## src/rtl/dino_pkg.sv

```systemverilog
// ----------------------------------------------------------------------------
// dino_pkg
// Shared definitions for the dino-obstacle game control logic.
//   spawn_state_t   : obstacle spawner FSM states
//   obstacle_t      : obstacle kind encodings carried on obstacle_type
//   LFSR_MASK       : Galois feedback mask for the 8-bit obstacle LFSR
//   GAP_W / OBS_W   : widths of the gap code and the obstacle type
//   lfsr_advance()  : one step of the right-shifting Galois LFSR
//   gap_select()    : maps two random bits to a gap code, with the hard-mode
//                     restriction to the two shortest gaps
// ----------------------------------------------------------------------------
package dino_pkg;

   localparam int GAP_W = 2;
   localparam int OBS_W = 2;

   localparam logic [7:0] LFSR_MASK = 8'hB8;

   typedef enum logic [2:0] {
      ST_IDLE   = 3'd0,
      ST_ARM    = 3'd1,
      ST_SETTLE = 3'd2,
      ST_WAIT   = 3'd3,
      ST_SPAWN  = 3'd4
   } spawn_state_t;

   typedef enum logic [OBS_W-1:0] {
      OBS_CACTUS_SMALL = 2'd0,
      OBS_CACTUS_LARGE = 2'd1,
      OBS_BIRD_LOW     = 2'd2,
      OBS_BIRD_HIGH    = 2'd3
   } obstacle_t;

   // Right shift; the bit falling off the bottom decides whether the
   // feedback mask is folded back in.
   function automatic logic [7:0] lfsr_advance(input logic [7:0] value);
      logic [7:0] shifted;
      shifted = value >> 1;
      if (value[0]) begin
         return shifted ^ LFSR_MASK;
      end
      return shifted;
   endfunction

   // In hard mode the upper gap bit is cleared so only the two shortest
   // gaps can be chosen.
   function automatic logic [GAP_W-1:0] gap_select(input logic [1:0] bits,
                                                   input logic       hard);
      if (hard) begin
         return {1'b0, bits[0]};
      end
      return bits;
   endfunction

endpackage

```

## src/rtl/lfsr8.sv

```systemverilog
// ----------------------------------------------------------------------------
// lfsr8
// 8-bit right-shifting Galois LFSR used as the obstacle randomness source.
// Only the low nibble leaves the block: bits [1:0] pick the gap, bits [3:2]
// pick the obstacle kind.
// Ports:
//   clock    : rising-edge clock
//   reset    : synchronous active-high reset, reloads SEED
//   step     : advance the sequence by one on this edge
//   low_bits : current LFSR bits [3:0]
// Parameters:
//   SEED     : reset value, must be nonzero or the sequence locks at zero
// ----------------------------------------------------------------------------
module lfsr8
   import dino_pkg::*;
#(
   parameter logic [7:0] SEED = 8'hA5
) (
   input  logic       clock,
   input  logic       reset,
   input  logic       step,
   output logic [3:0] low_bits
);

   logic [7:0] lfsr_state;

   // The sequence only moves when the spawner commits a load, so the
   // same value is offered again after an aborted arm.
   always_ff @(posedge clock) begin
      if (reset) begin
         lfsr_state <= SEED;
      end else if (step) begin
         lfsr_state <= lfsr_advance(lfsr_state);
      end
   end

   assign low_bits = lfsr_state[3:0];

endmodule

```

## src/rtl/obstacle_spawner.sv

```systemverilog
// ----------------------------------------------------------------------------
// obstacle_spawner
// Control side of the obstacle down-counter. Loads the counter with a
// pseudo-random gap code, waits for it to reach zero, emits a one-cycle
// spawn pulse with a pseudo-random obstacle kind, then re-arms. Once the
// spawn total reaches the hard difficulty level only short gaps are used.
// Ports:
//   clock         : rising-edge clock
//   reset         : synchronous active-high reset
//   enable        : game running; low parks the block in IDLE
//   count_in      : current down-counter value
//   load_en       : one-cycle load strobe to the down-counter
//   load_value    : gap code presented with load_en (0 otherwise)
//   spawn         : one-cycle obstacle-appears pulse
//   obstacle_type : kind of the latest obstacle, held until the next spawn
//   spawn_count   : spawns since reset, saturating at 255
// Parameters:
//   COUNT_W       : width of count_in
//   LFSR_SEED     : LFSR reset value (nonzero)
//   HARD_LEVEL    : spawn_count[7:6] level at which short gaps are forced
// ----------------------------------------------------------------------------
module obstacle_spawner
   import dino_pkg::*;
#(
   parameter int         COUNT_W    = 9,
   parameter logic [7:0] LFSR_SEED  = 8'hA5,
   parameter logic [1:0] HARD_LEVEL = 2'd2
) (
   input  logic               clock,
   input  logic               reset,
   input  logic               enable,
   input  logic [COUNT_W-1:0] count_in,
   output logic               load_en,
   output logic [GAP_W-1:0]   load_value,
   output logic               spawn,
   output logic [OBS_W-1:0]   obstacle_type,
   output logic [7:0]         spawn_count
);

   spawn_state_t state_q;
   spawn_state_t state_d;

   logic [3:0]       rand_bits;
   logic             do_load;
   logic             do_spawn;
   logic             hard_mode;
   logic [GAP_W-1:0] next_gap;

   lfsr8 #(
      .SEED(LFSR_SEED)
   ) u_lfsr (
      .clock   (clock),
      .reset   (reset),
      .step    (do_load),
      .low_bits(rand_bits)
   );

   // Each state's action is committed on the edge that leaves it, and only
   // if enable is still high then; that is what makes a drop in ARM or
   // SPAWN a clean abort with nothing advanced.
   assign do_load   = enable && (state_q == ST_ARM);
   assign do_spawn  = enable && (state_q == ST_SPAWN);
   assign hard_mode = (spawn_count[7:6] >= HARD_LEVEL);
   assign next_gap  = gap_select(rand_bits[1:0], hard_mode);

   // State register.
   always_ff @(posedge clock) begin
      if (reset) begin
         state_q <= ST_IDLE;
      end else begin
         state_q <= state_d;
      end
   end

   // Next-state logic. SETTLE deliberately ignores count_in so the counter
   // has a cycle to absorb the load before a stale zero can be seen.
   // Dropping enable always parks in IDLE, and re-enable resumes through
   // ARM so a fresh gap is loaded.
   always_comb begin
      state_d = state_q;
      unique case (state_q)
         ST_IDLE: begin
            state_d = ST_ARM;
         end
         ST_ARM: begin
            state_d = ST_SETTLE;
         end
         ST_SETTLE: begin
            state_d = ST_WAIT;
         end
         ST_WAIT: begin
            if (count_in == '0) begin
               state_d = ST_SPAWN;
            end
         end
         ST_SPAWN: begin
            state_d = ST_ARM;
         end
         default: begin
            state_d = ST_IDLE;
         end
      endcase
      if (!enable) begin
         state_d = ST_IDLE;
      end
   end

   // Registered outputs. The strobes are high for exactly the cycle after
   // the committing edge; obstacle_type and spawn_count change on the same
   // edge that raises spawn and hold otherwise.
   always_ff @(posedge clock) begin
      if (reset) begin
         load_en       <= 1'b0;
         load_value    <= '0;
         spawn         <= 1'b0;
         obstacle_type <= '0;
         spawn_count   <= '0;
      end else begin
         load_en    <= do_load;
         load_value <= do_load ? next_gap : '0;
         spawn      <= do_spawn;
         if (do_spawn) begin
            obstacle_type <= rand_bits[3:2];
            if (spawn_count != 8'hFF) begin
               spawn_count <= spawn_count + 8'd1;
            end
         end
      end
   end

endmodule

```

## config.mk

```make
export PLATFORM = ihp-sg13g2
export DESIGN_NAME = obstacle_spawner
export DESIGN_NICKNAME = d
export VERILOG_FILES = /design/src/rtl/dino_pkg.sv /design/src/rtl/lfsr8.sv /design/src/rtl/obstacle_spawner.sv
export SDC_FILE = /design/constraint.sdc
export NUM_CORES = 1
export LEC_CHECK = 0
export BUFFER_PORTS_ARGS = -buffer_cell sg13g2_buf_2
export CELL_PAD_IN_SITES_DETAIL_PLACEMENT = 1
export CELL_PAD_IN_SITES_GLOBAL_PLACEMENT = 1
export CORE_MARGIN = 20
export CORE_UTILIZATION = 44
export CTS_BUF_LIST = sg13g2_buf_2 sg13g2_buf_4 sg13g2_buf_8
export CTS_CLUSTER_DIAMETER = 120
export CTS_CLUSTER_SIZE = 5
export DETAILED_ROUTE_END_ITERATION = 16
export PLACE_DENSITY = 0.81
export SYNTH_ARGS = -nofsm -noshare
export SYNTH_HDL_FRONTEND = slang
export SYNTH_SLANG_ARGS = --single-unit
```

## constraint.sdc

```tcl
create_clock -name clock -period 1.08 [get_ports clock]
set_input_delay 0.216 -clock clock [delete_from_list [all_inputs] [get_ports clock]]
set_output_delay 0.216 -clock clock [all_outputs]
set_load 0.1 [all_outputs]
```

==> run_results.csv, run 1 <==
group,metric,value,unit
routing,drtIter0Drc,32,
routing,vias_per_cell,5.43,
global_route,grt_first_pass_wirelength,6160,µm
routing,drt_first_pass_iters,4,
floorplanning,fp.dieArea,12000,µm²
setup_path,cp_slowest_cell,"dfrbpq_2",
power,power_frac_clock,18.9,%
sta,rsz0062_at_grt,"yes",
min_path,holdPathEnd,"state_q[0]",
final_layout,multi_input_area,836,µm²
final_layout,n_antenna_cell,0,
setup_path,cp_max_fo,7,
final_layout,layout.nets,191,
final_layout,areaGrowthSynthToFinish,25.6,%
sta,fanout_violations,0,
sta,finalSetupTns,0,ns
placement,dpl_cell_area,2570,µm²
synthesis,syn_inst,119,
power,swShare,16.0,%
floorplanning,core.rowCount,17,
cts,cts.sinks,25,
setup_path,cp_common_cell,"or2_1",
outcome,status,"complete, no violations",
setup_path,cp-start-kind,"flop",
final_layout,utilization,60.0,%
synthesis,synth_cell_type_count,24,
synthesis,syn_area,2120,µm²
power,power.internal,1.38,mW
global_route,gr-total-overflow,0,
setup_path,r2r-start,"state_q[1]",
sta,fmax,990,MHz
cts,path_clk_slew,0.08,ns
cts,cts_max_path_buffers,2,
routing,detail_route.drc_violations,0,
synthesis,synth_area_per_cell,17.8,µm²
setup_path,critPathMaxStageDelay,0.23,ns
sta,drv_slew,0,
global_route,grt_max_degree,9,
synthesis,yosysWarnings,1,
sta,setup_violations,0,
routing,num_vias,978,
floorplanning,num_io_pins,26,
power,p_leak,106,nW
floorplanning,die_y,109,µm
sta,layout_setup_ws,0.0702,ns
sta,hold_viol_final,0,
final_layout,seqCellArea,1240,µm²
cts,numCtsBuffers,5,
sta,min_period,1.01,ns
final_layout,drive_gt1_share,23.3,%
power,power.density,615,nW/µm²
min_path,hp-start,"enable",
sta,tightest_slew,0.248,ns
global_route,grt_util_all_layers,4.64,%
setup_path,arrival,1.11,ns
power,p_sw,0.263,mW
min_path,hold_path_depth,3,
floorplanning,start_util,47.8,%
placement,dp_hpwl,3050,µm
setup_path,r2r_cells,4,
final_layout,final_cell_mix,"29 x buf_2, 25 x tiehi, 17 x dfrbpq_1, 13 x nor2_1, 12 x nand2_1",
placement,io_buffers,25,
final_layout,stdcell_area,2670,µm²
cts,cts_tree,"built",
min_path,worstHoldPathType,"input pin to flop",
sta,timing.final.crit_share,93.5,%
floorplanning,core,4440,µm²
sta,fin_hold_ws,0.209,ns
synthesis,yosys.area.top_type,"dfrbpq_1",
job,max-cap-violations,0,
cts,clk_latency,0.21,ns
setup_path,worstPathCellList,"or2_1 > or2_1 > nor3_1 > o21ai_1",
final_layout,fill_cells,301,
sta,clock_skew,0.00572,ns
routing,drtAntennaViolNets,0,
setup_path,end_kind,"flop",
sta,max_slew_margin,90.1,%
setup_path,rrSetupSlack,0.07,ns
setup_path,critPathRequiredTime,1.18,ns
cts,ctsHoldBuffers,0,
cts,root_buffer,"buf_2",
synthesis,synth-seq-area-share,57.7,%
power,power_frac_comb,5.0,%
global_route,grt_pass1_vias,1012,
setup_path,critPathKind,"flop to flop",
cts,htreeDepth,2,
routing,wl_per_cell,21.9,µm
floorplanning,die_w,109,µm
synthesis,synth-seq-cells,25,
synthesis,synth_area_leaders,"dfrbpq_1 58%, nor2_1 4.4%, nand2_1 4.1%, nor3_1 3.8%, a21oi_1 3.4%",
global_route,antenna_found_initial,0,
setup_path,worstReg2RegEnd,"spawn_count[1]",
setup_path,crit_start,"state_q[1]",
routing,routed_wl,3950,µm
power,seq_power_share,76.1,%
placement,dp_slack,-0.0154,ns
placement,routabilityCongestion,0.522,
floorplanning,taps,0,
power,max-vdd-ir-drop,6.50,mV
synthesis,synthDominantCellAreaShare,57.7,%
final_layout,final_common_cell,"buf_2",
-- what timing repair did --
item	in CTS	in global routing
endpoints found under the setup margin	1	2
gates resized for setup	0	2
setup buffers	1	1
pin swaps	1	4
gates cloned	0	0
hold endpoints to repair	0	0
-- power groups by stage --
stage,Sequential (mW),Combinational [mW],Clock (mW)
6_report,1.25,0.0822,0.310
5_1_grt,1.25,0.0917,0.346
4_1_cts,1.25,0.0815,0.319
3_5_place_dp,1.28,0.0813,0
3_3_place_gp,1.28,0.0778,0
2_1_floorplan,1.28,0.0454,0
-- synth_stat cells (all sizes together) --
cell type	count
dfrbpq	25
nor2	13
nand2	12
nor3	11
a21oi	8
inv	6
or2	6
and2	4
mux2	4
and3	3
and4	3
buf	3
nand2b	3
nand4	3
nor4	3
xor2	3
nor2b	2
o21ai	2
a221oi	1
nand3	1
nand3b	1
or4	1
tiehi	1
-- flip-flops by register name, indices dropped and copies added (netlist names) --
| name | flops |
|---|---|
| spawn_count | 8 |
| u_lfsr.lfsr_state | 8 |
| spawn | 1 |
| obstacle_type | 2 |
| load_value | 2 |
| load_en | 1 |
| state_q | 3 |
-- cell type report --
| type | count | area share, % |
|---|---|---|
| Clock buffer | 5 | 1.70 |
| Clock inverter | 3 | 0.612 |
| Inverter | 6 | 1.22 |
| Multi-Input combinational cell | 84 | 31.4 |
| Sequential cell | 25 | 46.5 |
| Tie cell | 25 | 6.80 |
| Timing Repair Buffer | 32 | 11.8 |
-- per-stage QoR --
step / power [mW] / instances
2_1_floorplan: 1.33 / 143
3_3_place_gp: 1.35 / 170
3_5_place_dp: 1.36 / 170
4_1_cts: 1.65 / 179
5_1_grt: 1.68 / 180
6_report: 1.64 / 180
-- worst max-delay path, delay by kind of cell, from the launching register on --
kind	cells	cell delay, ns
and+or+nand+nor	3	0.58
DFF	1	0.23
AOI/OAI and AO/OA	1	0.10
-- cells by family after synthesis --
logic type | Yosys count | synth area share [%]
compound gates | 11 | 4.96
xor+xnor | 3 | 2.05
buf+inv | 9 | 2.56
flops | 25 | 57.7
mux | 4 | 3.42
other cells | 1 | 0.342
simple gates | 66 | 29.0
-- routing by layer --
metal	share of wire [%]	GRT usage (%)	wire length (µm)
Metal2	57	11.7	2240
Metal3	43	7.42	1700
Metal5	0	0	0
Metal4	0.46	0	18
-- worst max path at each step --
stage	endpoint	slack [ns]	cells past startpoint
finish	spawn_count[1]	0.07	4
global route	spawn_count[6]	-0.006	5
CTS	spawn_count[4]	0.04	2
detailed placement	spawn_count[6]	-0.02	5
global placement	spawn_count[6]	0.06	5
floorplan	spawn_count[6]	-0.03	4
No activity file was read; power rests on OpenSTA's default activity.
==> inputs of run 2 (changes only) <==
- CELL_PAD_IN_SITES_DETAIL_PLACEMENT: 1 -> 0
==> run_results.csv, run 2 (synthesized netlist as in run 1, its figures left out) <==
group,metric,value,unit
outcome,status,"complete, no violations",
final_layout,drive_gt1_share,22.7,%
floorplanning,taps,0,
placement,routabilityCongestion,0.522,
cts,clk_latency,0.21,ns
setup_path,rrSetupSlack,0.05,ns
routing,detail_route.drc_violations,0,
global_route,grt_util_all_layers,4.43,%
sta,hold_viol_final,0,
routing,routed_wl,3670,µm
routing,metal4RoutedLength,42,µm
routing,drt_first_pass_iters,4,
floorplanning,num_io_pins,26,
global_route,antenna_found_initial,0,
placement,dp_slack,0.00961,ns
sta,layout_setup_ws,0.0537,ns
setup_path,end_kind,"flop",
final_layout,largest_registers,"spawn_count: 8 flops, u_lfsr.lfsr_state: 8 flops, state_q: 3 flops",
global_route,grt_pass1_vias,979,
min_path,worstHoldPathType,"input pin to flop",
sta,timing.final.crit_share,95.0,%
power,power.density,614,nW/µm²
setup_path,worstReg2RegEnd,"spawn_count[7]",
routing,wl_metal3,1610,µm
final_layout,n_antenna_cell,0,
setup_path,r2r_cells,5,
cts,htreeDepth,2,
cts,cts_tree,"built",
routing,wl_per_cell,20.2,µm
routing,vias_per_cell,5.04,
power,power.internal,1.38,mW
sta,fanout_violations,0,
placement,io_buffers,25,
setup_path,worstSetupEndpoint,"spawn_count[7]",
power,power_frac_clock,18.4,%
final_layout,utilization,59.8,%
routing,drtAntennaViolNets,0,
cts,cts_max_path_buffers,2,
routing,num_vias,913,
floorplanning,start_util,47.8,%
power,seq_power_share,76.6,%
cts,ctsHoldBuffers,0,
cts,numCtsBuffers,5,
sta,fmax,974,MHz
cts,root_buffer,"buf_2",
global_route,grt_first_pass_wirelength,5880,µm
sta,tightest_slew,0.243,ns
setup_path,critPathRequiredTime,1.17,ns
floorplanning,die_w,109,µm
power,swShare,15.5,%
floorplanning,core,4440,µm²
global_route,grt_max_degree,9,
placement,dp_hpwl,2860,µm
cts,cts.sinks,25,
final_layout,areaGrowthSynthToFinish,25.2,%
setup_path,r2r-start,"spawn_count[1]",
routing,drt-metal2-wl,2010,µm
sta,drv_slew,0,
routing,drtIter0Drc,23,
setup_path,crit_start,"spawn_count[1]",
floorplanning,core.rowCount,17,
sta,setup_violations,0,
cts,path_clk_slew,0.07,ns
floorplanning,fp.dieArea,12000,µm²
final_layout,layout.nets,192,
floorplanning,die_y,109,µm
setup_path,arrival,1.12,ns
power,p_leak,117,nW
power,p_sw,0.252,mW
sta,clock_skew,0.00398,ns
sta,max_slew_margin,90.3,%
setup_path,cp-start-kind,"flop",
power,power_frac_comb,5.0,%
setup_path,cp_max_fo,5,
power,max-vdd-ir-drop,7.87,mV
global_route,gr-total-overflow,0,
final_layout,final_common_cell,"buf_2",
job,max-cap-violations,0,
sta,min_period,1.03,ns
setup_path,critPathKind,"flop to flop",
final_layout,final_cell_mix,"30 x buf_2, 25 x tiehi, 18 x dfrbpq_1, 13 x nor2_1, 12 x nand2_1",
## run 2: per-stage QoR
stage           TNS, ns  hold slack [ns]  cell area [µm²]  power, mW  instances
2_1_floorplan   -0.0303            0.268             2310       1.33        143
3_3_place_gp          0            0.279             2570       1.35        170
3_5_place_dp          0            0.285             2570       1.36        170
4_1_cts               0            0.205             2630       1.64        178
5_1_grt        -0.00561            0.207             2660       1.68        181
6_report              0            0.220             2660       1.63        181
## run 2: power by group through the flow
stage	sequential (mW)	clock, mW	combinational [mW]
after detailed placement	1.28	0	0.0796
after global routing	1.25	0.344	0.0899
final	1.25	0.300	0.0809
after floorplan	1.28	0	0.0454
after global placement	1.28	0	0.0778
after CTS	1.25	0.315	0.0801
## run 2: how the worst min path moves through the flow
stage,start,end,slack [ns],cells after the start
2_1_floorplan,u_lfsr.lfsr_state[1],load_value[1],0.27,2
3_3_place_gp,u_lfsr.lfsr_state[7],u_lfsr.lfsr_state[6],0.28,2
3_5_place_dp,u_lfsr.lfsr_state[1],load_value[1],0.29,2
4_1_cts,enable,state_q[0],0.21,3
5_1_grt,enable,state_q[0],0.21,3
6_report,enable,state_q[0],0.22,3
## run 2: per-layer routing
| metal | share of wire (%) | global-route usage, % | vias to the layer above |
|---|---|---|---|
| Metal5 | 0.19 | 0 | - |
| Metal4 | 1.1 | 0 | 2 |
| Metal3 | 44 | 7.30 | 12 |
| Metal2 | 55 | 10.9 | 377 |
| Metal1 | - | - | 522 |
## run 2: area by class of cell
| type | instances | area [µm²] |
|---|---|---|
| fillers | 265 | 1780 |
| flip-flops and latches | 25 | 1240 |
| multi-input cells | 84 | 836 |
| repair buffers | 33 | 308 |
| tie cells | 25 | 181 |
| clock buffers | 5 | 45.4 |
| inverters | 6 | 32.7 |
| clock inverters | 3 | 16.3 |
## run 2: what timing repair did
item	4_1_cts	5_1_grt
setup buffers	0	3
resized for setup	0	1
endpoints found under the setup margin	0	2
## run 2: worst max-delay path, stage by stage, from the launching register on
cell and delay (ns):
dfrbpq_2 0.22, nand4_1 0.17, nor3_2 0.17, buf_2 0.14
nand4_1 0.12, a21oi_1 0.09
==> inputs of run 3 (changes only) <==
- PLACE_DENSITY: 0.81 -> default
- PLACE_DENSITY_LB_ADDON: default -> 0.1
==> run_results.csv, run 3 (synthesized netlist as in run 1, its figures left out) <==
group,metric,value,unit
outcome,status,"complete, no violations",
min_path,hp-start,"reset",
cts,cts_tree,"built",
sta,clock_skew,0.00768,ns
sta,fmax,1010,MHz
placement,routabilityCongestion,0.534,
final_layout,fill_cells,239,
final_layout,areaGrowthSynthToFinish,25.9,%
floorplanning,die_w,109,µm
global_route,gr-total-overflow,0,
sta,drv_slew,0,
global_route,grt_max_degree,9,
sta,tightest_slew,0.233,ns
final_layout,n_antenna_cell,0,
routing,drt_first_pass_iters,4,
power,power.density,609,nW/µm²
setup_path,end_kind,"flop",
sta,layout_setup_ws,0.0885,ns
sta,timing.final.crit_share,91.8,%
placement,dp_slack,0.0223,ns
floorplanning,core,4440,µm²
job,max-cap-violations,0,
final_layout,seqCellArea,1240,µm²
routing,detail_route.drc_violations,0,
placement,io_buffers,25,
sta,finalSetupTns,0,ns
setup_path,critPathRequiredTime,1.15,ns
floorplanning,taps,0,
power,seq_power_share,76.8,%
power,power.internal,1.38,mW
final_layout,utilization,60.2,%
floorplanning,start_util,47.8,%
floorplanning,fp.dieArea,12000,µm²
final_layout,final_common_cell,"buf_2",
sta,fanout_violations,0,
setup_path,critPathKind,"flop to flop",
final_layout,final_cell_mix,"29 x buf_2, 25 x tiehi, 18 x dfrbpq_1, 13 x nor2_1, 12 x nand2_1",
global_route,grt_pass1_vias,984,
cts,numCtsBuffers,5,
setup_path,r2r_cells,5,
sta,rsz0062_at_grt,"no",
sta,setup_violations,0,
routing,drtIter0Drc,44,
cts,root_buffer,"buf_2",
final_layout,multi_input_area,836,µm²
sta,hold_viol_final,0,
min_path,worstHoldPathType,"input pin to flop",
routing,vias_per_cell,5.17,
setup_path,cp_max_fo,8,
power,p_leak,122,nW
routing,num_vias,936,
cts,cts_max_path_buffers,2,
cts,ctsHoldBuffers,0,
floorplanning,num_io_pins,26,
min_path,holdPathEnd,"spawn_count[0]",
sta,min_period,0.991,ns
cts,path_clk_slew,0.08,ns
global_route,grt_first_pass_wirelength,5810,µm
routing,wl_per_cell,19.6,µm
setup_path,r2r-start,"spawn_count[0]",
setup_path,rrSetupSlack,0.09,ns
cts,cts.sinks,25,
routing,drtAntennaViolNets,0,
power,power_frac_comb,5.0,%
global_route,grt_util_all_layers,4.37,%
power,swShare,15.3,%
routing,routed_wl,3550,µm
sta,max_slew_margin,90.7,%
placement,dp_hpwl,2760,µm
power,totalPowerFinal,1.63,mW
global_route,antenna_found_initial,0,
power,max-vdd-ir-drop,8.00,mV
floorplanning,core.rowCount,17,
power,p_sw,0.248,mW
cts,clk_latency,0.20,ns
final_layout,drive_gt1_share,22.7,%
power,power_frac_clock,18.2,%
final_layout,largest_registers,"spawn_count: 8 flops, u_lfsr.lfsr_state: 8 flops, state_q: 3 flops",
setup_path,arrival,1.06,ns
cts,htreeDepth,2,
floorplanning,die_y,109,µm
min_path,hold_path_depth,2,
setup_path,cp-start-kind,"flop",
setup_path,worstReg2RegEnd,"spawn_count[6]",
final_layout,layout.nets,192,
==> run 3: cell types whose count changed in the layout (fill, tap and decap cells not counted) <==
cell,change
buf_2,-1
buf_8,+1
==> run 3: final cells by class <==
type	instances	share of cell area (%)
clock buffer	5	1.70
multi-input combinational	84	31.3
sequential	25	46.3
timing repair buffer	33	12.1
clock inverter	3	0.611
tie	25	6.79
inverter	6	1.22
==> run 3: repair_timing <==
action | in CTS | in global routing
setup buffers | 0 | 1
setup endpoints to repair | 0 | 5
resized for setup | 0 | 1
==> run 3: how the worst max path moves through the flow <==
stage                      to  slack [ns]           start
2_1_floorplan  spawn_count[6]       -0.03  spawn_count[1]
3_3_place_gp   spawn_count[6]        0.06          enable
3_5_place_dp   spawn_count[6]        0.02          enable
4_1_cts        spawn_count[6]       0.005  spawn_count[1]
5_1_grt        spawn_count[6]       0.006  spawn_count[2]
6_report       spawn_count[6]        0.09  spawn_count[0]
==> run 3: power by group through the flow <==
stage | logic (mW) | registers, mW | clock network, mW
after global routing | 0.0903 | 1.25 | 0.347
after floorplan | 0.0454 | 1.28 | 0
after global placement | 0.0784 | 1.28 | 0
after detailed placement | 0.0798 | 1.28 | 0
final | 0.0811 | 1.25 | 0.297
after CTS | 0.0802 | 1.25 | 0.308
==> run 3: per-stage QoR <==
step	hold slack [ns]	std cells	instance area, µm²
final	0.195	181	2670
after global routing	0.170	181	2670
after CTS	0.185	180	2640
after detailed placement	0.280	172	2580
after global placement	0.276	172	2580
after floorplan	0.268	143	2310
==> run 3: routing by layer <==
metal / GRT usage, % / routed length, µm
Metal5: 0 / 0
Metal4: 0 / 67
Metal3: 7.62 / 1590
Metal2: 10.2 / 1900
==> run 3: worst max-delay path, cell delays in order, from the launching register on <==
cell and delay (ns):
dfrbpq_2 0.22, nand4_1 0.17, nor3_2 0.14, buf_8 0.11, nand3_1 0.08, a221oi_1 0.14
